Note: the PDK is modified. The flow below ran on ASAP7 with modified .lib files, in which the cells' delays, pin capacitances and power were randomly rescaled. The results are therefore not those of the original ASAP7. The other PDK files (.lef, .gds, wire RC) are unchanged.

[src/rtl/fetch_pkg.sv]
// Shared types and defaults for the fetch front end.
// Contents: default widths, the bubble encoding and the fetch FSM state type.
package fetch_pkg;

    localparam int unsigned XLEN_DEFAULT    = 32;
    localparam int unsigned PC_STEP_DEFAULT = 4;

    // Bubble loaded into IF/ID (opcode 5'b00000)
    localparam logic [31:0] NOP_INSTR_DEFAULT = 32'h0000_0000;

    typedef enum logic [1:0] {
        BOOT  = 2'd0,
        FETCH = 2'd1,
        WAIT  = 2'd2
    } fetch_state_t;

endpackage

[src/rtl/fetch_redirect_unit_if_id_reg.sv]
// IF/ID pipeline register with load / hold / bubble controls.
// Ports:
//   clk, rst_n           clock, asynchronous active-low reset
//   load                 capture instrIn/pcIn as a real instruction
//   bubble               replace contents with NOP_INSTR, valid_d=0 (wins over load)
//   instrIn, pcIn        incoming instruction word and its PC
//   instr_d, pc_d        registered instruction and PC
//   pc_plus_d            registered pcIn + PC_STEP
//   valid_d              register holds a real instruction
// Neither load nor bubble: contents held.
module if_id_reg
    import fetch_pkg::*;
#(
    parameter int unsigned      XLEN      = XLEN_DEFAULT,
    parameter int unsigned      PC_STEP   = PC_STEP_DEFAULT,
    parameter logic [XLEN-1:0]  NOP_INSTR = XLEN'(NOP_INSTR_DEFAULT)
) (
    input  logic            clk,
    input  logic            rst_n,
    input  logic            load,
    input  logic            bubble,
    input  logic [XLEN-1:0] instrIn,
    input  logic [XLEN-1:0] pcIn,
    output logic [XLEN-1:0] instr_d,
    output logic [XLEN-1:0] pc_d,
    output logic [XLEN-1:0] pc_plus_d,
    output logic            valid_d
);

    localparam logic [XLEN-1:0] STEP = XLEN'(PC_STEP);

    // Bubble only clears instruction/valid; PC fields keep their last value
    always_ff @(posedge clk or negedge rst_n) begin
        if (!rst_n) begin
            instr_d   <= NOP_INSTR;
            pc_d      <= '0;
            pc_plus_d <= '0;
            valid_d   <= 1'b0;
        end else if (bubble) begin
            instr_d   <= NOP_INSTR;
            valid_d   <= 1'b0;
        end else if (load) begin
            instr_d   <= instrIn;
            pc_d      <= pcIn;
            pc_plus_d <= pcIn + STEP;
            valid_d   <= 1'b1;
        end
    end

endmodule

[src/rtl/fetch_redirect_unit.sv]
// Fetch front end: owns the PC, fetches over a ready/valid instruction-memory
// handshake and drives the IF/ID register, applying select_pc / flush / stall
// from the hazard unit cycle-exactly (priority select_pc > flush > stall).
// Ports:
//   clk, rst_n                     clock, asynchronous active-low reset
//   select_pc, branch_target       redirect fetch to branch_target
//   flush                          bubble into IF/ID
//   stall                          freeze PC and IF/ID
//   imem_req, imem_addr            fetch request / address (held until imem_valid)
//   imem_rdata, imem_valid         fetch response
//   instr_d, pc_d, pc_plus_d       IF/ID contents
//   valid_d                        IF/ID holds a real instruction
//   fetch_busy                     waiting on memory
// Optional (macro FETCH_PERF_CNT_EN): redirect_cnt, stall_cnt saturating counters.
module fetch_redirect_unit
    import fetch_pkg::*;
#(
    parameter int unsigned      XLEN      = XLEN_DEFAULT,
    parameter logic [XLEN-1:0]  RESET_PC  = '0,
    parameter int unsigned      PC_STEP   = PC_STEP_DEFAULT,
    parameter logic [XLEN-1:0]  NOP_INSTR = XLEN'(NOP_INSTR_DEFAULT)
) (
    input  logic            clk,
    input  logic            rst_n,
    input  logic            select_pc,
    input  logic [XLEN-1:0] branch_target,
    input  logic            flush,
    input  logic            stall,
    output logic            imem_req,
    output logic [XLEN-1:0] imem_addr,
    input  logic [XLEN-1:0] imem_rdata,
    input  logic            imem_valid,
    output logic [XLEN-1:0] instr_d,
    output logic [XLEN-1:0] pc_d,
    output logic [XLEN-1:0] pc_plus_d,
    output logic            valid_d,
    output logic            fetch_busy
`ifdef FETCH_PERF_CNT_EN
    ,
    output logic [15:0]     redirect_cnt,
    output logic [15:0]     stall_cnt
`endif
);

    localparam logic [XLEN-1:0] STEP = XLEN'(PC_STEP);

    fetch_state_t    state, stateNext;
    logic [XLEN-1:0] pc, pcNext;
    logic            holdValid, holdValidNext;
    logic [XLEN-1:0] holdData, holdDataNext;
    logic            pendValid, pendValidNext;
    logic [XLEN-1:0] pendTarget, pendTargetNext;
    logic            gotRsp;
    logic            ifLoad, ifBubble;
    logic [XLEN-1:0] ifInstr;

    // No request while a stalled word is parked: that fetch is already complete
    assign imem_req   = (state != BOOT) && !holdValid;
    assign imem_addr  = pc;
    assign fetch_busy = (state == WAIT);
    assign gotRsp     = imem_req && imem_valid;

    // State, PC, hold buffer and pending redirect
    always_ff @(posedge clk or negedge rst_n) begin
        if (!rst_n) begin
            state      <= BOOT;
            pc         <= RESET_PC;
            holdValid  <= 1'b0;
            holdData   <= '0;
            pendValid  <= 1'b0;
            pendTarget <= '0;
        end else begin
            state      <= stateNext;
            pc         <= pcNext;
            holdValid  <= holdValidNext;
            holdData   <= holdDataNext;
            pendValid  <= pendValidNext;
            pendTarget <= pendTargetNext;
        end
    end

    // Next state and IF/ID control
    always_comb begin
        stateNext      = state;
        pcNext         = pc;
        holdValidNext  = holdValid;
        holdDataNext   = holdData;
        pendValidNext  = pendValid;
        pendTargetNext = pendTarget;
        ifLoad         = 1'b0;
        ifBubble       = 1'b0;
        ifInstr        = imem_rdata;

        // Handshake sequencing is independent of the hazard controls
        unique case (state)
            BOOT:    stateNext = FETCH;
            FETCH:   stateNext = (imem_req && !imem_valid) ? WAIT : FETCH;
            WAIT:    stateNext = imem_valid ? FETCH : WAIT;
            default: stateNext = BOOT;
        endcase

        if (select_pc) begin
            ifBubble      = 1'b1;
            holdValidNext = 1'b0;
            // An outstanding request must complete first; remember the target
            if (imem_req && !imem_valid) begin
                pendValidNext  = 1'b1;
                pendTargetNext = branch_target;
            end else begin
                pcNext        = branch_target;
                pendValidNext = 1'b0;
            end
        end else if (gotRsp && pendValid) begin
            // Response for the squashed path: drop it and take the saved target
            pcNext        = pendTarget;
            pendValidNext = 1'b0;
            ifBubble      = flush || !stall;
        end else if (flush) begin
            ifBubble      = 1'b1;
            holdValidNext = 1'b0;
            if (!stall && (gotRsp || holdValid)) begin
                pcNext = pc + STEP;
            end
        end else if (stall) begin
            if (gotRsp) begin
                holdValidNext = 1'b1;
                holdDataNext  = imem_rdata;
            end
        end else if (holdValid) begin
            ifLoad        = 1'b1;
            ifInstr       = holdData;
            pcNext        = pc + STEP;
            holdValidNext = 1'b0;
        end else if (gotRsp) begin
            ifLoad = 1'b1;
            pcNext = pc + STEP;
        end else begin
            ifBubble = 1'b1;
        end
    end

    if_id_reg #(
        .XLEN      (XLEN),
        .PC_STEP   (PC_STEP),
        .NOP_INSTR (NOP_INSTR)
    ) u_if_id_reg (
        .clk       (clk),
        .rst_n     (rst_n),
        .load      (ifLoad),
        .bubble    (ifBubble),
        .instrIn   (ifInstr),
        .pcIn      (pc),
        .instr_d   (instr_d),
        .pc_d      (pc_d),
        .pc_plus_d (pc_plus_d),
        .valid_d   (valid_d)
    );

`ifdef FETCH_PERF_CNT_EN
    // Saturating event counters
    always_ff @(posedge clk or negedge rst_n) begin
        if (!rst_n) begin
            redirect_cnt <= '0;
            stall_cnt    <= '0;
        end else begin
            if (select_pc && (redirect_cnt != 16'hFFFF)) begin
                redirect_cnt <= redirect_cnt + 16'd1;
            end
            if (stall && !select_pc && !flush && (stall_cnt != 16'hFFFF)) begin
                stall_cnt <= stall_cnt + 16'd1;
            end
        end
    end
`endif

endmodule

[config.mk]
export PLATFORM = asap7
export DESIGN_NAME = fetch_redirect_unit
export DESIGN_NICKNAME = d
export VERILOG_FILES = /design/src/rtl/fetch_pkg.sv /design/src/rtl/fetch_redirect_unit_if_id_reg.sv /design/src/rtl/fetch_redirect_unit.sv
export SDC_FILE = /design/constraint.sdc
export NUM_CORES = 1
export LEC_CHECK = 0
export ABC_AREA = 1
export BUFFER_PORTS_ARGS = -buffer_cell BUFx4_ASAP7_75t_R
export CAP_MARGIN = 20
export CORE_ASPECT_RATIO = 0.8
export CORE_MARGIN = 3
export CORE_UTILIZATION = 28
export CORNER = TC
export CTS_CLUSTER_DIAMETER = 40
export DETAILED_ROUTE_END_ITERATION = 6
export GPL_TIMING_DRIVEN = 0
export SLEW_MARGIN = 20
export SYNTH_ARGS = -nofsm -noshare
export SYNTH_HDL_FRONTEND = slang
export SYNTH_SLANG_ARGS = --single-unit
export TC_NLDM_LIB_FILES = /design/modified/asap7sc7p5t_AO_RVT_TT_nldm_211120.lib /design/modified/asap7sc7p5t_INVBUF_RVT_TT_nldm_220122.lib /design/modified/asap7sc7p5t_OA_RVT_TT_nldm_211120.lib /design/modified/asap7sc7p5t_SIMPLE_RVT_TT_nldm_211120.lib /design/modified/asap7sc7p5t_SEQ_RVT_TT_nldm_220123.lib
[constraint.sdc]
# times in ps, capacitances in fF
create_clock -name clk -period 760 [get_ports clk]
set_clock_uncertainty 10 [all_clocks]
set_input_delay 38 -clock clk [delete_from_list [all_inputs] [get_ports clk]]
set_output_delay 38 -clock clk [all_outputs]
set_load 0.5 [all_outputs]
[asap7_excerpts/config.mk]
# Excerpt of asap7/config.mk
# A value set with ?= is a default, which the design's own settings replace.
export DONT_USE_CELLS          = *x1p*_ASAP7* *xp*_ASAP7*
export DONT_USE_CELLS          += SDF* ICG*
export IO_PLACER_H             ?= M4
export IO_PLACER_V             ?= M5
export MIN_ROUTING_LAYER       ?= M2
export MIN_CLK_ROUTING_LAYER   ?= M4
export MAX_ROUTING_LAYER       ?= M7
[asap7_excerpts/tech.lef]
# Excerpt of asap7/lef/asap7_tech_1x_201209.lef
LAYER M2
  TYPE ROUTING ;
  DIRECTION HORIZONTAL ;
  WIDTH 0.018 ;
  PITCH 0.045 0.036 ;
END M2
LAYER M3
  TYPE ROUTING ;
  DIRECTION VERTICAL ;
  PITCH 0.036 ;
  WIDTH 0.018 ;
END M3
LAYER M4
  TYPE ROUTING ;
  DIRECTION HORIZONTAL ;
  PITCH 0.048 ;
  WIDTH 0.024 ;
END M4
LAYER M5
  TYPE ROUTING ;
  DIRECTION VERTICAL ;
  PITCH 0.048 ;
  WIDTH 0.024 ;
END M5
LAYER M6
  TYPE ROUTING ;
  DIRECTION HORIZONTAL ;
  PITCH 0.064 ;
  WIDTH 0.032 ;
END M6
LAYER M7
  TYPE ROUTING ;
  DIRECTION VERTICAL ;
  PITCH 0.064 ;
  WIDTH 0.032 ;
  TYPE ROUTING ;
  DIRECTION VERTICAL ;
END M7
# Excerpt of asap7/lef/asap7sc7p5t_28_R_1x_220121a.lef
SITE asap7sc7p5t
  CLASS CORE ;
  SIZE 0.054 BY 0.270 ;
END asap7sc7p5t
[asap7_excerpts/setRC.tcl]
# Excerpt of asap7/setRC.tcl
# Resistance in kohm and capacitance in fF, per um of wire. Final timing uses extracted values instead.
set_layer_rc -layer M2 -resistance 4.62311E-02 -capacitance 1.84542E-01
set_layer_rc -layer M3 -resistance 3.63251E-02 -capacitance 1.53955E-01
set_layer_rc -layer M4 -resistance 2.03083E-02 -capacitance 1.89434E-01
set_layer_rc -layer M5 -resistance 1.93005E-02 -capacitance 1.71593E-01
set_layer_rc -layer M6 -resistance 1.18619E-02 -capacitance 1.76146E-01
set_layer_rc -layer M7 -resistance 1.25311E-02 -capacitance 1.47030E-01
set_wire_rc -signal -resistance 3.23151E-02 -capacitance 1.73323E-01
set_wire_rc -clock -resistance 5.13971E-02 -capacitance 1.44549E-01
[asap7_excerpts/modified/cells.lib]
/* Modified .lib (not the original ASAP7 values) */
/* Excerpt of the modified library that the flow read. It holds, for a selection of cell families,
   the type with the most total area after synthesis of run 1. Some cells of the worst setup path
   after synthesis of run 1 are included. Delay tables are given for some arcs of that path, cut to
   the rows and columns near its slews and loads. Further tables are examples, with their first few
   index points only. All files have the units and conditions of the first. Everything else is left
   out. */
/* /design/modified/asap7sc7p5t_AO_RVT_TT_nldm_211120.lib (modified) */
library (asap7sc7p5t_AO_RVT_TT_nldm_211120) {
  delay_model : table_lookup;
  capacitive_load_unit (1,ff);
  leakage_power_unit : "1pW";
  time_unit : "1ps";
  voltage_unit : "1V";
  input_threshold_pct_fall : 50;
  input_threshold_pct_rise : 50;
  nom_voltage : 0.7;
  output_threshold_pct_fall : 50;
  output_threshold_pct_rise : 50;
  slew_lower_threshold_pct_fall : 10;
  slew_lower_threshold_pct_rise : 10;
  slew_upper_threshold_pct_fall : 90;
  slew_upper_threshold_pct_rise : 90;
  lu_table_template (delay_template_7x7_x1) {
    variable_1 : input_net_transition;
    variable_2 : total_output_net_capacitance;
  }
  power_lut_template (power_template_7x7_x1) {
    variable_1 : input_transition_time;
    variable_2 : total_output_net_capacitance;
  }
  cell (AO21x1_ASAP7_75t_R) {
    area : 0.08748;
    leakage_power () {
      value : 94.6397;
    }
    pin (Y) {
      direction : output;
      function : "(A1 * A2) + (B)";
      timing () {
        related_pin : "A1";
        timing_sense : positive_unate;
        timing_type : combinational;
        cell_rise (delay_template_7x7_x1) {
          index_1 ("5, 10");
          index_2 ("0.72, 1.44, 2.88");
          values ( \
            "29.2816, 35.0288, 45.4721", \
            "31.2273, 36.9717, 47.4054" \
          );
        }
      }
      internal_power () {
        related_pin : "B";
        when : "(!A1 * !A2)";
        rise_power (power_template_7x7_x1) {
          index_1 ("5, 10, 20");
          index_2 ("0.72, 1.44, 2.88");
          values ( \
            "0.162726, 0.169253, 0.174596", \
            "0.156028, 0.162187, 0.167727", \
            "0.149466, 0.154656, 0.161647" \
          );
        }
      }
    }
    pin (A1) {
      direction : input;
      capacitance : 0.628308;
      rise_capacitance : 0.628308;
      fall_capacitance : 0.618651;
    }
    pin (A2) {
      direction : input;
      capacitance : 0.644123;
      rise_capacitance : 0.644123;
      fall_capacitance : 0.643659;
    }
    pin (B) {
      direction : input;
      capacitance : 0.644933;
      rise_capacitance : 0.637896;
      fall_capacitance : 0.644933;
    }
  }
}
/* /design/modified/asap7sc7p5t_INVBUF_RVT_TT_nldm_220122.lib (modified) */
library (asap7sc7p5t_INVBUF_RVT_TT_nldm_211120) {
  lu_table_template (delay_template_7x7_x1) {
    variable_1 : input_net_transition;
    variable_2 : total_output_net_capacitance;
  }
  cell (BUFx12f_ASAP7_75t_R) {
    area : 0.26244;
    leakage_power () {
      value : 556.611;
    }
    pin (Y) {
      direction : output;
      function : "A";
      timing () {
        related_pin : "A";
        timing_sense : positive_unate;
        timing_type : combinational;
        cell_rise (delay_template_7x7_x1) {
          index_1 ("10, 20, 40");
          index_2 ("5.76, 11.52, 23.04");
          values ( \
            "32.9043, 37.9212, 46.6541", \
            "39.1764, 44.1691, 52.9083", \
            "48.6203, 53.7427, 62.6585" \
          );
        }
      }
    }
    pin (A) {
      direction : input;
      capacitance : 2.53031;
      rise_capacitance : 2.53031;
      fall_capacitance : 2.52872;
    }
  }
  cell (BUFx6f_ASAP7_75t_R) {
    area : 0.1458;
    pin (Y) {
      direction : output;
      function : "A";
      timing () {
        related_pin : "A";
        timing_sense : positive_unate;
        timing_type : combinational;
        cell_rise (delay_template_7x7_x1) {
          index_1 ("10, 20, 40");
          index_2 ("2.88, 5.76, 11.52");
          values ( \
            "31.8546, 36.5426, 44.8043", \
            "38.2675, 42.9365, 51.1638", \
            "47.938, 52.75, 61.0677" \
          );
        }
      }
    }
    pin (A) {
      direction : input;
      capacitance : 1.2991;
      rise_capacitance : 1.29783;
      fall_capacitance : 1.2991;
    }
  }
  cell (INVx1_ASAP7_75t_R) {
    area : 0.04374;
    leakage_power () {
      value : 34.2764;
    }
    pin (Y) {
      direction : output;
      function : "!A";
      timing () {
        related_pin : "A";
        timing_sense : negative_unate;
        timing_type : combinational;
        cell_rise (delay_template_7x7_x1) {
          index_1 ("5, 10, 20");
          index_2 ("0.72, 1.44");
          values ( \
            "7.52879, 10.727", \
            "9.4823, 12.6613", \
            "12.6366, 16.6428" \
          );
        }
      }
    }
    pin (A) {
      direction : input;
      capacitance : 0.681921;
      rise_capacitance : 0.681921;
      fall_capacitance : 0.681612;
    }
  }
}
/* /design/modified/asap7sc7p5t_OA_RVT_TT_nldm_211120.lib (modified) */
library (asap7sc7p5t_OA_RVT_TT_nldm_211120) {
  lu_table_template (delay_template_7x7_x1) {
    variable_1 : input_net_transition;
    variable_2 : total_output_net_capacitance;
  }
  cell (OAI22x1_ASAP7_75t_R) {
    area : 0.1458;
    leakage_power () {
      value : 77.4154;
    }
    pin (Y) {
      direction : output;
      function : "(!A1 * !A2) + (!B1 * !B2)";
      timing () {
        related_pin : "A1";
        timing_sense : negative_unate;
        timing_type : combinational;
        cell_rise (delay_template_7x7_x1) {
          index_1 ("5, 10");
          index_2 ("0.72, 1.44");
          values ( \
            "18.5834, 23.9033", \
            "20.8253, 26.161" \
          );
        }
      }
    }
    pin (A1) {
      direction : input;
      capacitance : 1.27362;
      rise_capacitance : 1.25452;
      fall_capacitance : 1.27362;
    }
    pin (A2) {
      direction : input;
      capacitance : 1.43776;
      rise_capacitance : 1.43776;
      fall_capacitance : 1.43549;
    }
    pin (B1) {
      direction : input;
      capacitance : 1.16471;
      rise_capacitance : 1.16271;
      fall_capacitance : 1.16471;
    }
    pin (B2) {
      direction : input;
      capacitance : 1.33493;
      rise_capacitance : 1.33493;
      fall_capacitance : 1.3165;
    }
  }
}
/* /design/modified/asap7sc7p5t_SIMPLE_RVT_TT_nldm_211120.lib (modified) */
library (asap7sc7p5t_SIMPLE_RVT_TT_nldm_211120) {
  lu_table_template (delay_template_7x7_x1) {
    variable_1 : input_net_transition;
    variable_2 : total_output_net_capacitance;
  }
  power_lut_template (power_template_7x7_x1) {
    variable_1 : input_transition_time;
    variable_2 : total_output_net_capacitance;
  }
  cell (AND2x4_ASAP7_75t_R) {
    area : 0.1458;
    pin (Y) {
      direction : output;
      function : "(A * B)";
      timing () {
        related_pin : "B";
        timing_sense : positive_unate;
        timing_type : combinational;
        cell_rise (delay_template_7x7_x1) {
          index_1 ("40, 80");
          index_2 ("5.76, 11.52, 23.04");
          values ( \
            "33.2104, 39.8468, 52.1134", \
            "40.0106, 46.5587, 58.9501" \
          );
        }
      }
    }
    pin (A) {
      direction : input;
      capacitance : 1.20693;
      rise_capacitance : 1.20693;
      fall_capacitance : 1.18017;
    }
    pin (B) {
      direction : input;
      capacitance : 1.16397;
      rise_capacitance : 1.16283;
      fall_capacitance : 1.16397;
    }
  }
  cell (AND3x1_ASAP7_75t_R) {
    area : 0.08748;
    leakage_power () {
      value : 42.3192;
    }
    pin (Y) {
      direction : output;
      function : "(A * B * C)";
    }
    pin (A) {
      direction : input;
      capacitance : 0.695911;
      rise_capacitance : 0.69514;
      fall_capacitance : 0.695911;
    }
    pin (B) {
      direction : input;
      capacitance : 0.652558;
      rise_capacitance : 0.652558;
      fall_capacitance : 0.638499;
    }
    pin (C) {
      direction : input;
      capacitance : 0.651702;
      rise_capacitance : 0.651702;
      fall_capacitance : 0.636347;
    }
  }
  cell (NAND2x1_ASAP7_75t_R) {
    area : 0.08748;
    leakage_power () {
      value : 51.0919;
    }
    pin (Y) {
      direction : output;
      function : "(!A) + (!B)";
      timing () {
        related_pin : "A";
        timing_sense : negative_unate;
        timing_type : combinational;
        cell_rise (delay_template_7x7_x1) {
          index_1 ("40, 80, 160");
          index_2 ("0.72, 1.44, 2.88");
          values ( \
            "27.5176, 32.6632, 41.4673", \
            "37.6566, 44.9533, 56.6982", \
            "52.1588, 62.1171, 78.1339" \
          );
        }
      }
    }
    pin (A) {
      direction : input;
      capacitance : 1.18822;
      rise_capacitance : 1.18822;
      fall_capacitance : 1.14477;
    }
    pin (B) {
      direction : input;
      capacitance : 1.1884;
      rise_capacitance : 1.18661;
      fall_capacitance : 1.1884;
    }
  }
  cell (NOR2x1_ASAP7_75t_R) {
    area : 0.08748;
    leakage_power () {
      value : 65.6502;
    }
    pin (Y) {
      direction : output;
      function : "(!A * !B)";
      internal_power () {
        related_pin : "B";
        rise_power (power_template_7x7_x1) {
          index_1 ("5, 10");
          index_2 ("0.72, 1.44");
          values ( \
            "0.207554, 0.211621", \
            "0.200973, 0.207232" \
          );
        }
      }
    }
    pin (A) {
      direction : input;
      capacitance : 0.901224;
      rise_capacitance : 0.867369;
      fall_capacitance : 0.901224;
    }
    pin (B) {
      direction : input;
      capacitance : 0.915462;
      rise_capacitance : 0.915462;
      fall_capacitance : 0.913239;
    }
  }
  cell (NOR2x2_ASAP7_75t_R) {
    area : 0.1458;
    pin (Y) {
      direction : output;
      function : "(!A * !B)";
      timing () {
        related_pin : "A";
        timing_sense : negative_unate;
        timing_type : combinational;
        cell_rise (delay_template_7x7_x1) {
          index_1 ("20, 40");
          index_2 ("1.44, 2.88");
          values ( \
            "17.4352, 21.692", \
            "21.5919, 26.702" \
          );
        }
      }
    }
    pin (A) {
      direction : input;
      capacitance : 1.73771;
      rise_capacitance : 1.67638;
      fall_capacitance : 1.73771;
    }
    pin (B) {
      direction : input;
      capacitance : 1.84575;
      rise_capacitance : 1.84575;
      fall_capacitance : 1.83917;
    }
  }
  cell (OR2x2_ASAP7_75t_R) {
    area : 0.08748;
    leakage_power () {
      value : 124.654;
    }
    pin (Y) {
      direction : output;
      function : "(A) + (B)";
      timing () {
        related_pin : "A";
        timing_sense : positive_unate;
        timing_type : combinational;
        cell_rise (delay_template_7x7_x1) {
          index_1 ("5, 10, 20");
          index_2 ("1.44, 2.88, 5.76");
          values ( \
            "28.5959, 33.8101, 43.1377", \
            "31.3225, 36.5613, 45.8933", \
            "36.5269, 41.6982, 51.0263" \
          );
        }
      }
    }
    pin (A) {
      direction : input;
      capacitance : 0.461112;
      rise_capacitance : 0.450867;
      fall_capacitance : 0.461112;
    }
    pin (B) {
      direction : input;
      capacitance : 0.473895;
      rise_capacitance : 0.473895;
      fall_capacitance : 0.472799;
    }
  }
  cell (TIEHIx1_ASAP7_75t_R) {
    area : 0.04374;
    leakage_power () {
      value : 0.499795;
    }
    pin (H) {
      direction : output;
      function : "1";
    }
  }
  cell (XOR2x2_ASAP7_75t_R) {
    area : 0.16038;
    leakage_power () {
      value : 143.577;
    }
    pin (Y) {
      direction : output;
      function : "(A * !B) + (!A * B)";
      timing () {
        related_pin : "A";
        timing_sense : positive_unate;
        timing_type : combinational;
        when : "!B";
        cell_rise (delay_template_7x7_x1) {
          index_1 ("5, 10, 20");
          index_2 ("1.44, 2.88");
          values ( \
            "35.8358, 41.9134", \
            "37.7125, 43.7859", \
            "41.1922, 47.2373" \
          );
        }
      }
    }
    pin (A) {
      direction : input;
      capacitance : 0.837962;
      rise_capacitance : 0.763624;
      fall_capacitance : 0.837962;
    }
    pin (B) {
      direction : input;
      capacitance : 0.884548;
      rise_capacitance : 0.884548;
      fall_capacitance : 0.877547;
    }
  }
}
/* /design/modified/asap7sc7p5t_SEQ_RVT_TT_nldm_220123.lib (modified) */
library (asap7sc7p5t_SEQ_RVT_TT_nldm_220123) {
  lu_table_template (delay_template_7x7) {
    variable_1 : input_net_transition;
    variable_2 : total_output_net_capacitance;
  }
  power_lut_template (passive_power_template_7x1) {
    variable_1 : input_transition_time;
  }
  cell (DFFASRHQNx1_ASAP7_75t_R) {
    area : 0.37908;
    leakage_power () {
      value : 167.362;
    }
    pin (QN) {
      direction : output;
      function : "IQN";
      timing () {
        related_pin : "CLK";
        timing_sense : non_unate;
        timing_type : rising_edge;
        cell_fall (delay_template_7x7) {
          index_1 ("5, 10");
          index_2 ("1.44, 2.88, 5.76");
          values ( \
            "61.621, 71.2491, 85.484", \
            "63.4494, 73.0821, 87.317" \
          );
        }
      }
    }
    pin (CLK) {
      direction : input;
      capacitance : 0.518447;
      rise_capacitance : 0.518447;
      fall_capacitance : 0.516428;
      internal_power () {
        when : "(!D * !RESETN * !SETN * !QN)";
        rise_power (passive_power_template_7x1) {
          index_1 ("5, 10, 20");
          values ( \
            "0.291045, 0.287878, 0.282559" \
          );
        }
      }
    }
    pin (D) {
      direction : input;
      capacitance : 0.62908;
      rise_capacitance : 0.62908;
      fall_capacitance : 0.625806;
    }
    pin (RESETN) {
      direction : input;
      capacitance : 0.828565;
      rise_capacitance : 0.828565;
      fall_capacitance : 0.825803;
    }
    pin (SETN) {
      direction : input;
      capacitance : 1.20898;
      rise_capacitance : 1.20651;
      fall_capacitance : 1.20898;
    }
    ff (IQN,IQNN) {
      clear : "!SETN";
      clocked_on : "CLK";
      next_state : "!D";
      preset : "!RESETN";
    }
  }
}
Results with the modified .lib:
Yosys cells after proc, flatten, opt, wreduce, memory -nomap -nowiden
Index checks and enable logic that the tools add are counted.
{ "word_totals": {"regBits": 197, "in_bits": 70, "word_cells": 82} }
{ "classes": {"addsub": 1, "eq_ne": 7, "mux": 40, "n_bitwise": 4, "n_reduce_logical": 20} }
{ "ops": {"columns": ["operator", "n"], "rows": [
  ["two-way mux 32 bit", 15],
  ["adder 32 x 3 -> 32 bit, second input constant", 1],
  ["two-way mux 1 bit", 22],
  ["inequality test 4 x 3 -> 1 bit, second input constant", 2],
  ["case mux 2 bit (3 select lines)", 1],
  ["AND reduction 2 bit", 3],
  ["nonzero test 2 bit", 3],
  ["logical AND 1 bit", 5],
  ["AND reduction 5 bit", 1],
  ["nonzero test 5 bit", 1],
  ["two-way mux 2 bit", 2],
  ["inequality test 2 bit, second input constant", 2],
  ["inequality test 4 x 2 -> 1 bit, second input constant", 1],
  ["NOT 1 bit", 4],
  ["AND reduction 4 bit", 1],
  ["zero test 1 bit", 3],
  ["== test 2 x 1 -> 1 bit, second input constant", 1],
  ["== test 2 bit, second input constant", 1],
  ["zero test 2 bit", 1],
  ["logical OR 1 bit", 2]
]} }

Logic depth before layout (Yosys ltp)
Gate-level depths: netlist of run 1.
{ "depth": {"word_depth": 11, "depth_mapped": 10, "depth_no_buf": 9} }

Modules after synthesis
A second synthesis of run 1 with hierarchy kept.
{ "unflattened": {"cells_unflattened": 1358, "area_unflattened_um2": 176.928} }
{ "by_module_without_submodules": {"columns": ["mod", "instances", "cells_each", "area_per_inst_um2", "seq_area_each_um2"], "rows": [
  ["fetch_redirect_unit", 1, 796, 100.515, 37.908],
  ["if_id_reg", 1, 562, 76.414, 36.013]
]} }

Worst setup path before layout of run 1
OpenSTA, ideal clock, no wires.
{ "synth_timing": {"kind": "reg2reg", "startpoint": "register state[1]", "endpoint": "register pc[18], in the netlist imem_addr[18]", "setup_time_ps": 30.0, "arrival_time_ps": 402.4, "setup_slack_ps": 317.7, "stages_incl_launch_ff": 10, "period_less_slack_ps": 442.3, "path_cell_list": "DFFASRHQNx1 > NAND2x1 > AND4x1 > BUFx6f > NOR3x2 > NAND2x2 > AND2x4 > BUFx12f > NOR2x2 > NOR2x2"} }
{ "synth_between": {"elab_chain_cells": 7} }
{ "synth_rtl": {"columns": ["element", "line_no", "source"], "rows": [
  ["start: declaration", "fetch_redirect_unit.sv:47", "fetch_state_t state, stateNext;"],
  ["start signal: assignment", "fetch_redirect_unit.sv:73", "state <= stateNext;"],
  ["nonzero test 2 bit *", "fetch_redirect_unit.sv:58", "assign imem_req = (state != BOOT) && !holdValid;"],
  ["logical AND 1 bit *", "fetch_redirect_unit.sv:58", null],
  ["logical AND 1 bit", "fetch_redirect_unit.sv:61", "assign gotRsp = imem_req && imem_valid;"],
  ["logical OR 1 bit", "fetch_redirect_unit.sv:121", "if (!stall && (gotRsp || holdValid)) begin"],
  ["logical AND 1 bit", "fetch_redirect_unit.sv:121", null],
  ["inequality test 4 x 2 -> 1 bit (no line)", null, null],
  ["AND reduction 4 bit (no line)", null, null],
  ["end signal: assignment", "fetch_redirect_unit.sv:74", "pc <= pcNext;"],
  ["end: declaration", "fetch_redirect_unit.sv:48", "logic [XLEN-1:0] pc, pcNext;"]
]} }
Mark *: on every way between the ends. The rest lies on a longest branch, timed or not.
A chain may end at the register's enable or synchronous reset.

Final worst setup path of run 1
{ "layout_timing": {"startpoint": "register pendValid", "endpoint": "register u_if_id_reg.instr_d[31]"} }
{ "layout_between": {"elab_chain_cells": 5} }
{ "layout_rtl": {"columns": ["element", "line_no", "source"], "rows": [
  ["start: declaration", "fetch_redirect_unit.sv:51", "logic pendValid, pendValidNext;"],
  ["start signal: assignment", "fetch_redirect_unit.sv:77", "pendValid <= pendValidNext;"],
  ["logical AND 1 bit *", "fetch_redirect_unit.sv:113", "end else if (gotRsp && pendValid) begin"],
  ["two-way mux 32 bit", "fetch_redirect_unit.sv:113", null],
  ["two-way mux 32 bit", "fetch_redirect_unit.sv:102", "if (select_pc) begin"],
  ["two-way mux 32 bit", "fetch_redirect_unit_if_id_reg.sv:42", "end else if (load) begin"],
  ["two-way mux 32 bit", "fetch_redirect_unit_if_id_reg.sv:39", "end else if (bubble) begin"],
  ["end signal: assignment", "fetch_redirect_unit_if_id_reg.sv:43", "instr_d <= instrIn;"],
  ["end: declaration", "fetch_redirect_unit_if_id_reg.sv:24", "output logic [XLEN-1:0] instr_d,"]
]} }
Mark *: on every way between the ends. The rest lies on a longest branch, timed or not. The select of a mux whose other input is x is not followed.

Cells and area after synthesis of run 1, for the excerpt's cell types
{ "synth_cells_by_type": {"columns": ["lib_cell", "n", "total_area_um2"], "rows": [
  ["DFFASRHQNx1", 195, 73.921],
  ["NOR2x1", 211, 18.458],
  ["AO21x1", 130, 11.372],
  ["NOR2x2", 64, 9.331],
  ["INVx1", 169, 7.392],
  ["AND3x1", 80, 6.998],
  ["NAND2x1", 58, 5.074],
  ["OAI22x1", 32, 4.666],
  ["BUFx12f", 12, 3.149],
  ["BUFx6f", 11, 1.604],
  ["XOR2x2", 9, 1.443],
  ["AND2x4", 4, 0.583],
  ["OR2x2", 1, 0.087],
  ["TIEHIx1", 1, 0.044],
  ["other types (18)", 191, 20.397],
  ["all cells", 1168, 164.521]
]} }

Slew, load and delay along the worst setup path after synthesis of run 1
OpenSTA, ideal clock, no wires.
{ "synth_path_start": {"kind": "reg2reg", "launch_clock_arrival_ps": 0.0} }
{ "synth_path_arcs": {"columns": ["lib_cell", "pins", "edge_in_out", "in_slew_ps", "load_fF", "arc_delay_ps", "t_out_ps"], "rows": [
  ["DFFASRHQNx1", "CLK -> QN", "rise -> fall", 0.0, 4.32, 76.5, 76.5],
  ["NAND2x1", "A -> Y", "fall -> rise", 50.2, 1.35, 35.1, 111.6],
  ["AND4x1", "A -> Y", "rise -> rise", 36.5, 2.21, 44.1, 155.7],
  ["BUFx6f", "A -> Y", "rise -> rise", 29.3, 10.95, 55.0, 210.6],
  ["NOR3x2", "A -> Y", "rise -> fall", 40.1, 2.45, 26.4, 237.1],
  ["NAND2x2", "B -> Y", "fall -> rise", 28.2, 5.73, 33.2, 270.2],
  ["AND2x4", "B -> Y", "rise -> rise", 49.3, 10.82, 40.6, 310.8],
  ["BUFx12f", "A -> Y", "rise -> rise", 30.4, 18.46, 54.5, 365.3],
  ["NOR2x2", "B -> Y", "rise -> fall", 38.8, 1.74, 21.1, 386.4],
  ["NOR2x2", "A -> Y", "fall -> rise", 25.1, 0.63, 16.0, 402.4]
]} }
{ "synth_capture": {"arrival_time_ps": 402.4, "required_ps": 720.0, "setup_slack_ps": 317.7} }

Results with the modified .lib:
==> results of run 1 <==
==> per-layer routing <==
layer	GRT usage	vias up	wire length, um
M1	-	4710	-
M2	0.138	6843	1860
M3	0.114	626	2110
M4	0.0264	164	445
M5	0.0274	0	298
M6	0	0	0
M7	0	-	0
==> worst min-delay path: cells and delay by family <==
kind | cells | cell delay [ps]
buffers and inverters | 2 | 86
AND/OR/NAND/NOR | 5 | 89
==> worst max path at each step <==
stage                   start                      end  slack [ps]
finish              pendValid  u_if_id_reg.instr_d[31]         252
global route        pendValid  u_if_id_reg.instr_d[31]         231
floorplan            state[1]            imem_addr[18]         318
detailed placement   state[1]   u_if_id_reg.instr_d[8]         270
CTS                  state[1]  u_if_id_reg.instr_d[31]         248
global placement     state[1]   u_if_id_reg.instr_d[9]         273
==> placed cells by master (no fill, tap or decap), types with 3 or more instances in the layout <==
cell type / n
BUFx2: 232
NOR2x1: 211
BUFx4: 198
DFFASRHQNx1: 195
TIEHIx1: 195
INVx1: 169
AO21x1: 130
AND3x1: 80
NOR2x2: 64
NAND2x1: 58
AND2x2: 58
OAI22x1: 32
AO21x2: 28
AOI21x1: 16
BUFx16f: 16
NOR3x1: 13
BUFx12f: 12
BUFx6f: 11
BUFx3: 10
XOR2x2: 9
OAI21x1: 8
NAND3x1: 8
BUFx4f: 7
AND4x1: 7
AND3x4: 5
AND2x4: 4
BUFx24: 4
INVx2: 3
INVx3: 3
INVx5: 3
==> kinds of logic after synthesis <==
family | after synthesis
AOI/OAI and AO/OA | 217
xor gates and xnor gates | 9
buffers and inverters | 232
DFF | 195
other | 1
and+or+nand+nor | 514
==> sequential cells by signal, indices dropped and copies added, names as in the netlist <==
name,cells
holdData,32
holdValid,1
imem_addr,32
pendTarget,32
pendValid,1
state,2
u_if_id_reg.instr_d,32
u_if_id_reg.pc_d,30
u_if_id_reg.pc_plus_d,32
u_if_id_reg.valid_d,1
==> area by class of cell <==
cell class	count	area, sq um	area share
timing repair buffer	412	37.5	0.168
buffer	60	7.73	0.0347
sequential	195	73.9	0.331
inverter	172	7.58	0.0340
clock inverter	10	0.919	0.00412
tie	195	8.53	0.0382
tap	198	5.77	0.0259
multi-input combinational	740	75.2	0.337
clock buffer	21	5.77	0.0259
==> through the flow <==
step / total power, uW / setup WS (ps) / hold slack [ps] / utilization / instance area [sq um]
2_1_floorplan: 1100 / 318 / 5.57 / - / 173
3_3_place_gp: 1360 / 273 / 63.2 / 0.345 / 199
3_5_place_dp: 1360 / 270 / 55.3 / 0.348 / 201
4_1_cts: 1800 / 248 / 0.275 / 0.386 / 223
5_1_grt: 1860 / 231 / 2.18 / 0.386 / 223
6_report: 1790 / 252 / 7.72 / 0.386 / 223
==> power by group through the flow <==
stage / registers [uW] / clock network [uW] / logic [uW]
floorplan: 584 / 0 / 512
global placement: 596 / 0 / 761
detailed placement: 595 / 0 / 770
CTS: 584 / 368 / 852
global route: 592 / 378 / 888
finish: 584 / 361 / 843
==> implementation parameters, run 1 <==
Parameter                              Value

STA
  Slew @ Worst Pin    162 ps
  Final critical delay including setup and external delays    508 ps
  Final period util    0.669
  Count of endpoints failing hold in the final timing report    0
  Final Setup Violations    0
  Count of final max-slew check failures    0
  Tightest slew margin relative to the limit    0.493
  RSZ-0062 raised after global routing    no
  Maximum achievable frequency    1.97 GHz
  Final total negative setup slack    0 ps

CTS
  H-tree levels    4
  Number of CTS-inserted buffers    17
  CTS Hold Buffers Added    209
  Number of post-CTS setup repair buffers    0
  Clock tree from TritonCTS    done
  TritonCTS sink count    195
  Worst-case clock buffer depth    2
  Skew-Pair Late Insertion Delay    180 ps
  CTS clk-pin slew, worst paths    32 ps
  Master cell of the clock root buffer    BUFx8

Detailed routing
  Total via count after detailed routing    12300
  Antenna-violating nets left    0
  Drt drc    0
  Via density    6.16
  Total routed wirelength    4710 um
  Routed length per instance    2.35 um
  Initial DRT Pass Iterations    4
  DRC violation total after the first TritonRoute iteration    139

Place
  Routability congestion estimate from global placement    0.542
  Port bufs    199
  Total half-perimeter wirelength after legalization and detailed placement    3760 um
  Dpl cells    1763

Min path
  Path type of the worst min-delay path    in2reg
  Cell depth of the worst hold path    7
  Worst min-delay path endpoint    imem_addr[19]
  Hold path startpoint    branch_target[19]

GRT
  Maximum number of pins on one net before global-route repair    48
  Aggregate global-route resource usage    0.0621
  Vias in the first global route    11500
  Gr ovfl total    0
  Global-route wire length before repair    7010 um

Yosys
  Synth top area share    0.449
  Number of library cell types mapped by synthesis    32
  Dominant synthesized flop cell    DFFASRHQNx1
  Count of state elements after synthesis    195
  Simple-gate share of the synthesized area    0.314
  Async set-reset flop share out of synthesis    1.00
  Post-synthesis share of cell area spent on xor and xnor gates    0.00877
  Synthesized instance count    1168
  Post-synthesis compound-gate area fraction    0.134
  Syn avg cell area    0.141 sq um
  Post-synthesis cell type with the largest combined area    DFFASRHQNx1
  Most common cell in the synthesized netlist    NOR2x1
  Total number of yosys warnings    1
  Combinational family with the most area after synthesis    simple AND/OR/NAND/NOR gates
  Area of the mapped netlist    165 sq um
  Leading cell types by total area after synthesis    DFFASRHQNx1 45%, NOR2x1 11%, AO21x1 6.9%
  Fraction of the yosys area taken by sequential cells    0.449
  Commonest cells in the synthesized netlist    211 x NOR2x1, 195 x DFFASRHQNx1, 169 x INVx1, 130 x AO21x1, 80 x AND3x1
  Adder-cell area share of the yosys netlist    0

Power and ir drop
  IR Drop Worst-Case VDD    4.10 mV
  Sequential cell fraction of total power    0.327
  Leakage power    0.108 uW
  Total net switching power    584 uW
  Clock share of power    0.202
  Combinational share of power    0.472
  Internal power component    1200 uW
  Proportion of total power due to net switching    0.327
  Power per standard cell area    8020 nW/um^2

Critical path
  Crit path depth    8
  CP Launch Type    flip-flop
  Crit-path most repeated cell    BUFx3
  Worst Path Arrival    665 ps
  Data required time at the worst endpoint    917 ps
  Worst stage delay on the critical path    84 ps
  Category of cells accounting for the largest share of critical-path delay    buffers and inverters
  Max FO, Critical Path    10
  Crit Reg-Reg Startpoint    pendValid
  Sort of element at the end of the critical path    flip-flop
  Depth of the most critical reg-to-reg path    8
  Cells along the critical path    INVx1, AND4x1, NOR2x1, BUFx3, BUFx3, NAND2x1, OAI22x1, BUFx2
  Setup Crit Path Kind    reg2reg
  CP Buf/Inv Count    4
  Slowest stage cell, crit path    BUFx3
  Reg-to-reg setup timing slack    252 ps
  R2r endpoint    u_if_id_reg.instr_d[31]

Floorplan
  I/O pin total    201
  Vert. Die Dim    27.7 um
  Die width    33.1 um
  Rows    79
  Starting Density    0.285
  Core Box Area    577 sq um
  Total Die Area    916 sq um

Run
  Max-capacitance violation count    0

Final layout
  Number of nets in the layout    1863
  Total of fill cells in the finished design    2890
  Non-filler cells, final    2003
  Synthesis-to-finish area growth    35.5%
  Fraction of layout cells with a size suffix above 1    0.377
  Number of antenna cells inserted    0

Status
  Outcome    completed
Note: power is estimated with default switching activity, not from simulation.
==> run 2: changes to the inputs <==
--- a/config.mk
+++ b/config.mk
@@ -5,7 +5,7 @@
 export SDC_FILE = /design/constraint.sdc
 export NUM_CORES = 1
 export LEC_CHECK = 0
-export ABC_AREA = 1
+export ABC_AREA = 0
 export BUFFER_PORTS_ARGS = -buffer_cell BUFx4_ASAP7_75t_R
 export CAP_MARGIN = 20
 export CORE_ASPECT_RATIO = 0.8
==> constraint.sdc (replaced) <==
# times in ps, capacitances in fF
create_clock -name clk -period 415 [get_ports clk]
set_clock_uncertainty 10 [all_clocks]
set_input_delay 20.75 -clock clk [delete_from_list [all_inputs] [get_ports clk]]
set_output_delay 20.75 -clock clk [all_outputs]
set_load 0.5 [all_outputs]
Results with the modified .lib:
==> run 2 against run 1 <==
The run now ends with negative setup slack unresolved. Largest power group unchanged. First-iteration DRC count rose by 50%. Global-route usage increased by 1.3 points. Via count up 6.4%. Sequential power up 82%. Cell count fell by 2.0%. Critical path depth is 1 lower. Routed wire length increased by 14%. Sequential share of layout area is 1.9 points lower. Worst setup slack got worse by 390 ps. Die area down 8.9%. Clock-buffer cell count fell by 3.
==> implementation parameters, run 2 <==
Parameter                              Value

Critical path
  Slowest stage cell, crit path    OR4x2
  Worst setup path end    imem_addr[28]
  CP Launch Type    flip-flop
  Worst Path Arrival    693 ps (+28 ps)
  Crit-path most repeated cell    OR3x1
  Sort of element at the end of the critical path    flip-flop
  R2r endpoint    imem_addr[28]
  CP Buf/Inv Count    2 (-2)
  Data required time at the worst endpoint    557 ps (-359 ps)
  Max FO, Critical Path    6 (-4)
  Reg-to-reg setup timing slack    -136 ps (-388 ps)
  Worst stage delay on the critical path    90 ps (+6 ps)
  Crit path depth    7 (-1)
  Setup crit start    imem_addr[9]
  Setup Crit Path Kind    reg2reg
  Cells along the critical path    OR4x2, OR3x1, BUFx6f, BUFx12f, OR3x1, NAND2x1, AO221x1
  Depth of the most critical reg-to-reg path    7 (-1)
  Category of cells accounting for the largest share of critical-path delay    simple AND/OR/NAND/NOR gates
  Crit Reg-Reg Startpoint    imem_addr[9]

Final layout
  Fraction of layout cells with a size suffix above 1    0.499 (+0.123)
  Leading cell types in the layout, fill and taps excluded    220 x BUFx2, 195 x DFFASRHQNx1, 195 x TIEHIx1, 177 x BUFx4, 128 x AO21x1
  Leading cell type in the layout, fill and taps excluded    BUFx2
  Total of fill cells in the finished design    2487 (-14%)
  Post-Layout Inst Area    236 sq um (+6.0%)
  Number of nets in the layout    1834 (-1.6%)
  Number of antenna cells inserted    0 (unchanged)
  Synthesis-to-finish area growth    61.5%

STA
  Slew @ Worst Pin    171 ps (+8.45 ps)
  Tightest slew margin relative to the limit    0.467 (-0.0264)
  Setup WS post-layout    -136 ps (-388 ps)
  RSZ-0062 raised after global routing    yes
  Final Setup Violations    165 (+165)
  Maximum achievable frequency    1.81 GHz (-7.8%)
  Final period util    1.33 (+0.659)
  Final critical delay including setup and external delays    551 ps (+42.8 ps)
  Count of final max-slew check failures    0 (unchanged)
  Count of endpoints failing hold in the final timing report    0 (unchanged)

Yosys
  Total number of yosys warnings    1 (unchanged)
  Area of the mapped netlist    146 sq um (-11%)
  Synth top area share    0.505 (+0.0557)
  Fraction of the yosys area taken by sequential cells    0.505 (+0.0557)
  Post-synthesis cell type with the largest combined area    DFFASRHQNx1
  Leading cell types by total area after synthesis    DFFASRHQNx1 50%, AO21x1 7.6%, NOR2x1 6.3%
  Number of library cell types mapped by synthesis    33 (+3.1%)
  Syn avg cell area    0.144 sq um (+1.9%)
  Synthesized instance count    1020 (-13%)
  Most common cell in the synthesized netlist    DFFASRHQNx1
  Dominant synthesized flop cell    DFFASRHQNx1
  Async set-reset flop share out of synthesis    1.00 (unchanged)
  Count of state elements after synthesis    195 (unchanged)
  Commonest cells in the synthesized netlist    195 x DFFASRHQNx1, 147 x INVx1, 128 x AO21x1, 106 x NOR2x1, 62 x BUFx2

GRT
  Aggregate global-route resource usage    0.0751 (+0.0129)
  Global-route wire length before repair    7560 um (+7.9%)
  Maximum number of pins on one net before global-route repair    52 (+8.3%)
  Vias in the first global route    11700 (+1.6%)
  Gr ovfl total    0 (unchanged)

Place
  Total half-perimeter wirelength after legalization and detailed placement    3740 um (-0.69%)
  Total placed instance area    188 sq um (-6.4%)
  Port bufs    199 (unchanged)
  Routability congestion estimate from global placement    0.568 (+4.8%)

Run
  Max-capacitance violation count    0 (unchanged)

Floorplan
  I/O pin total    201 (unchanged)
  Starting Density    0.287 (+0.00235)
  Die width    31.6 um (-4.6%)
  Vert. Die Dim    26.5 um (-4.4%)
  Core Box Area    509 sq um (-12%)
  Rows    74 (-6.3%)
  Total Die Area    835 sq um (-8.9%)

CTS
  Skew-Pair Late Insertion Delay    182 ps (+2 ps)
  TritonCTS sink count    195 (unchanged)
  Master cell of the clock root buffer    BUFx8
  Clock tree from TritonCTS    done
  Worst-case clock buffer depth    2 (unchanged)
  CTS clk-pin slew, worst paths    34 ps (about the same)
  Number of CTS-inserted buffers    17 (unchanged)
  H-tree levels    4 (unchanged)

Power and ir drop
  Leakage power    0.145 uW (+34%)
  IR Drop Worst-Case VDD    5.72 mV (+40%)
  Overall power of the completed layout    3400 uW (+90%)
  Power per standard cell area    14400 nW/um^2 (+79%)

Detailed routing
  DRC violation total after the first TritonRoute iteration    209 (+50%)
  Initial DRT Pass Iterations    4 (unchanged)
  Total routed wirelength    5360 um (+14%)
  Via density    6.69 (+8.6%)
  Routed length per instance    2.73 um (+16%)
  Antenna-violating nets left    0 (unchanged)
  Drt drc    0 (unchanged)
  Total via count after detailed routing    13100 (+6.4%)

Min path
  Path type of the worst min-delay path    in2reg

Status
  Outcome    complete, but fails checks
  Failing checks    negative setup slack
[run 2: changes by cell type in the layout (fill, tap and decap cells not counted), moves of 31 or more]
cell / previous run / this run
BUFx6f: 11 / 69
NOR2x2: 64 / 33
AND2x2: 58 / 19
NOR2x1: 211 / 73
AND3x1: 80 / 22
AO22x2: 0 / 38
INVx1: 169 / 125
BUFx12f: 12 / 61
BUFx3: 10 / 67
OA21x2: 0 / 47
[run 2: what timing repair did]
item,in CTS,in global routing
hold endpoints to repair,257,0
pin swaps,57,26
hold buffers,205,0
cloned,23,6
setup buffers,69,43
setup endpoints to repair,207,241
[run 2: power by group]
group	internal (uW)	switching (uW)	total, uW
logic	1070	604	1670
clock network	392	272	664
registers	887	176	1060
[run 2: logic make-up after synthesis]
family,after synthesis,synth area share
AO/OA/AOI/OAI,300,0.221
XOR/XNOR,8,0.00876
buffers and inverters,223,0.0840
flip-flops,195,0.505
other,1,0.000299
AND/OR/NAND/NOR,293,0.181
[run 2: through the flow]
stage	std cells	TNS, ps	utilization	hold slack (ps)	setup slack, ps
detailed placement	1603	-14580	0.369	43.9	-156
finish	1962	-12799	0.464	7.27	-136
floorplan	1214	-5213	-	-11.7	-113
CTS	1922	-12247	0.450	2.08	-127
global placement	1599	-21034	0.366	62.6	-156
global route	1962	-14458	0.464	2.57	-143
[run 2: worst min path at each step]
stage	startpoint	end	slack, ps	cells after the start
global placement	u_if_id_reg.pc_plus_d[30]	u_if_id_reg.pc_plus_d[30]	63	1
finish	select_pc	u_if_id_reg.instr_d[1]	7	5
detailed placement	rst_n	holdData[8]	44	1
floorplan	rst_n	holdData[0]	-12	0
CTS	imem_rdata[17]	holdData[17]	2	5
global route	imem_rdata[7]	holdData[7]	3	5
[run 2: layout make-up]
| class | count | area [sq um] | share of cell area |
|---|---|---|---|
| tap | 186 | 5.42 | 0.0229 |
| buffer | 65 | 12.2 | 0.0517 |
| clock inverter | 13 | 1.68 | 0.00709 |
| tie | 195 | 8.53 | 0.0361 |
| timing repair buffer | 542 | 57.0 | 0.241 |
| sequential | 195 | 73.9 | 0.313 |
| clock buffer | 18 | 5.42 | 0.0229 |
| inverter | 147 | 6.98 | 0.0295 |
| multi-input combinational | 601 | 65.2 | 0.276 |
[run 2: tightest hold or removal path: cells and delay by family]
family	cells	cell delay, ps
and+or+nand+nor	1	31
AOI/OAI and AO/OA	1	44
buffers and inverters	3	118
[run 2: routing by layer]
metal,share of wire,track usage,routed length [um]
M5,0.044,0.0251,238
M4,0.12,0.0353,646
M7,0,0,0
M3,0.44,0.136,2380
M2,0.39,0.172,2100
M6,0,0,0
==> run 3: changes to the inputs <==
--- a/config.mk
+++ b/config.mk
@@ -9,12 +9,13 @@
 export BUFFER_PORTS_ARGS = -buffer_cell BUFx4_ASAP7_75t_R
 export CAP_MARGIN = 20
 export CORE_ASPECT_RATIO = 0.8
-export CORE_MARGIN = 3
-export CORE_UTILIZATION = 28
+export CORE_MARGIN = 1.5
+export CORE_UTILIZATION = 52
 export CORNER = TC
 export CTS_CLUSTER_DIAMETER = 40
 export DETAILED_ROUTE_END_ITERATION = 6
 export GPL_TIMING_DRIVEN = 0
+export PLACE_DENSITY = 0.79
 export SLEW_MARGIN = 20
 export SYNTH_ARGS = -nofsm -noshare
 export SYNTH_HDL_FRONTEND = slang
Results with the modified .lib:
==> run 3 against run 2 <==
The run still ends with negative setup slack unresolved. Clock power decreased by 24%. Maximum frequency increased by 3.0%. Sequential power about the same. Global-route usage increased by 7.0 points. Critical path type unchanged. Critical endpoint is now u_if_id_reg.pc_plus_d[15].
==> implementation parameters, run 3 (synthesis gave the netlist of run 2 again) <==
Parameter                              Value

Critical path
  Max FO, Critical Path    6 (unchanged)
  Worst Path Arrival    693 ps (about the same)
  Setup Crit Path Kind    reg2reg
  Data required time at the worst endpoint    573 ps (+15 ps)
  Sort of element at the end of the critical path    flip-flop
  CP Launch Type    flip-flop
  Crit Reg-Reg Startpoint    holdValid
  Depth of the most critical reg-to-reg path    7 (unchanged)
  Reg-to-reg setup timing slack    -120 ps (+16 ps)
  R2r endpoint    u_if_id_reg.pc_plus_d[15]

CTS
  Number of CTS-inserted buffers    17 (unchanged)
  CTS clk-pin slew, worst paths    41 ps (+7 ps)
  Clock tree from TritonCTS    done
  TritonCTS sink count    195 (unchanged)
  H-tree levels    4 (unchanged)
  Skew-Pair Late Insertion Delay    196 ps (+15 ps)
  Worst-case clock buffer depth    2 (unchanged)
  Master cell of the clock root buffer    BUFx4

Floorplan
  Starting Density    0.526 (+0.239)
  Vert. Die Dim    18.0 um (-32%)
  Rows    55 (-26%)
  Core Box Area    278 sq um (-45%)
  Die width    21.8 um (-31%)
  I/O pin total    201 (unchanged)
  Total Die Area    392 sq um (-53%)

STA
  RSZ-0062 raised after global routing    yes
  Slew @ Worst Pin    176 ps (+5.37 ps)
  Tightest slew margin relative to the limit    0.450 (-0.0168)
  Maximum achievable frequency    1.87 GHz (+3.0%)
  Setup WS post-layout    -120 ps (+16.2 ps)
  Final critical delay including setup and external delays    535 ps (-16.2 ps)
  Final total negative setup slack    -14218 ps (-1418 ps)
  Count of endpoints failing hold in the final timing report    0 (unchanged)
  Count of final max-slew check failures    0 (unchanged)
  Final Setup Violations    200 (+21%)
  Final period util    1.29 (-0.0389)

Final layout
  Number of nets in the layout    1916 (+4.5%)
  Leading cell types in the layout, fill and taps excluded    285 x BUFx2, 195 x DFFASRHQNx1, 195 x TIEHIx1, 172 x BUFx4, 128 x AO21x1
  Total of fill cells in the finished design    1003 (-60%)
  Synthesis-to-finish area growth    63.8%
  Number of antenna cells inserted    0 (unchanged)
  Register area    73.9 sq um (unchanged)
  Leading cell type in the layout, fill and taps excluded    BUFx2
  Fraction of layout cells with a size suffix above 1    0.522 (+0.0223)
  Fraction of the core area covered by cells at the end of the flow    0.862 (+0.398)
  Area used by multi-input combinational logic    65.1 sq um (-0.13%)
  Non-filler cells, final    1969 (+0.36%)

Place
  Dpl cells    1526 (-4.8%)
  Total half-perimeter wirelength after legalization and detailed placement    2970 um (-20%)
  Port bufs    199 (unchanged)
  Routability congestion estimate from global placement    0.587 (+3.4%)

GRT
  Vias in the first global route    12400 (+6.2%)
  Maximum number of pins on one net before global-route repair    55 (+5.8%)
  Global-route wire length before repair    7140 um (-5.5%)
  Gr ovfl total    0 (unchanged)
  Aggregate global-route resource usage    0.145 (+0.0702)

Power and ir drop
  Power per standard cell area    14000 nW/um^2 (-2.8%)
  Leakage power    0.148 uW (+2.2%)
  IR Drop Worst-Case VDD    5.21 mV (-8.9%)

Detailed routing
  Via density    7.22 (+7.8%)
  Antenna-violating nets left    0 (unchanged)
  Total routed wirelength    5030 um (-6.3%)
  Total via count after detailed routing    14200 (+8.2%)
  Routed length per instance    2.55 um (-6.6%)
  Drt drc    0 (unchanged)
  DRC violation total after the first TritonRoute iteration    329 (+57%)
  Initial DRT Pass Iterations    4 (unchanged)

Min path
  Worst min-delay path endpoint    pendTarget[0]
  Path type of the worst min-delay path    in2reg
  Hold path startpoint    branch_target[0]
  Cell depth of the worst hold path    6 (+1)

Run
  Max-capacitance violation count    0 (unchanged)

Status
  Outcome    complete, but fails checks
  Failing checks    negative setup slack
## run 3: cell types whose count changed in the layout (fill, tap and decap cells not counted), sizes merged
cell / change
CKINVDC: +3
INV: -2
BUF: +82
## run 3: area by class of cell
class	count	share of cell area
Clock inverter	14	0.0105
Tie cell	195	0.0356
Tap cell	110	0.0134
Sequential cell	195	0.308
Buffer	64	0.0517
Inverter	147	0.0306
Multi-Input combinational cell	601	0.271
Timing Repair Buffer	625	0.264
Clock buffer	18	0.0143
## run 3: how the worst max path moves through the flow
stage	from	end	slack (ps)
final	holdValid	u_if_id_reg.pc_plus_d[15]	-120
after global routing	holdValid	u_if_id_reg.pc_plus_d[15]	-123
after CTS	imem_addr[2]	imem_addr[28]	-105
after detailed placement	imem_addr[5]	imem_addr[28]	-143
after global placement	imem_addr[5]	imem_addr[28]	-142
after floorplan	imem_addr[5]	imem_addr[28]	-113
## run 3: what timing repair did
| item | in CTS | in global routing |
|---|---|---|
| cloned | 28 | 6 |
| setup endpoints to repair | 211 | 222 |
| endpoints found under the hold margin | 272 | 5 |
| pin swaps | 100 | 37 |
| setup buffers | 78 | 42 |
| hold buffers | 273 | 1 |
## run 3: power by group
part           leakage, uW  internal, uW  total (uW)  switching, uW
clock network      0.00467           251         506            255
logic                0.124          1140        1790            655
registers           0.0190           885        1050            168
## run 3: critical path, stage by stage (launching register included)
cell	delay [ps]
DFFASRHQNx1	103
BUFx6f	66
AND4x2	29
OR5x1	86
BUFx6f	70
BUFx12f	55
OR3x1	57
OAI21x1	25
## run 3: metal layers
layer / routed length [um] / vias to the layer above / global-route usage / share of wire
M7: 0 / - / 0 / 0
M1: - / 4852 / - / -
M5: 153 / 4 / 0.0307 / 0.030
M4: 814 / 191 / 0.0539 / 0.16
M6: 3 / 0 / 0 / 0.00060
M3: 2500 / 1575 / 0.297 / 0.50
M2: 1560 / 7586 / 0.329 / 0.31
## run 3: metrics by stage
step,cell area (sq um),power (uW),hold slack [ps],setup slack (ps)
2_1_floorplan,161,1800,-11.7,-113
3_3_place_gp,184,2250,62.4,-142
3_5_place_dp,185,2270,47.7,-143
4_1_cts,233,3120,0.204,-105
5_1_grt,240,3420,10.5,-123
6_report,240,3350,18.5,-120
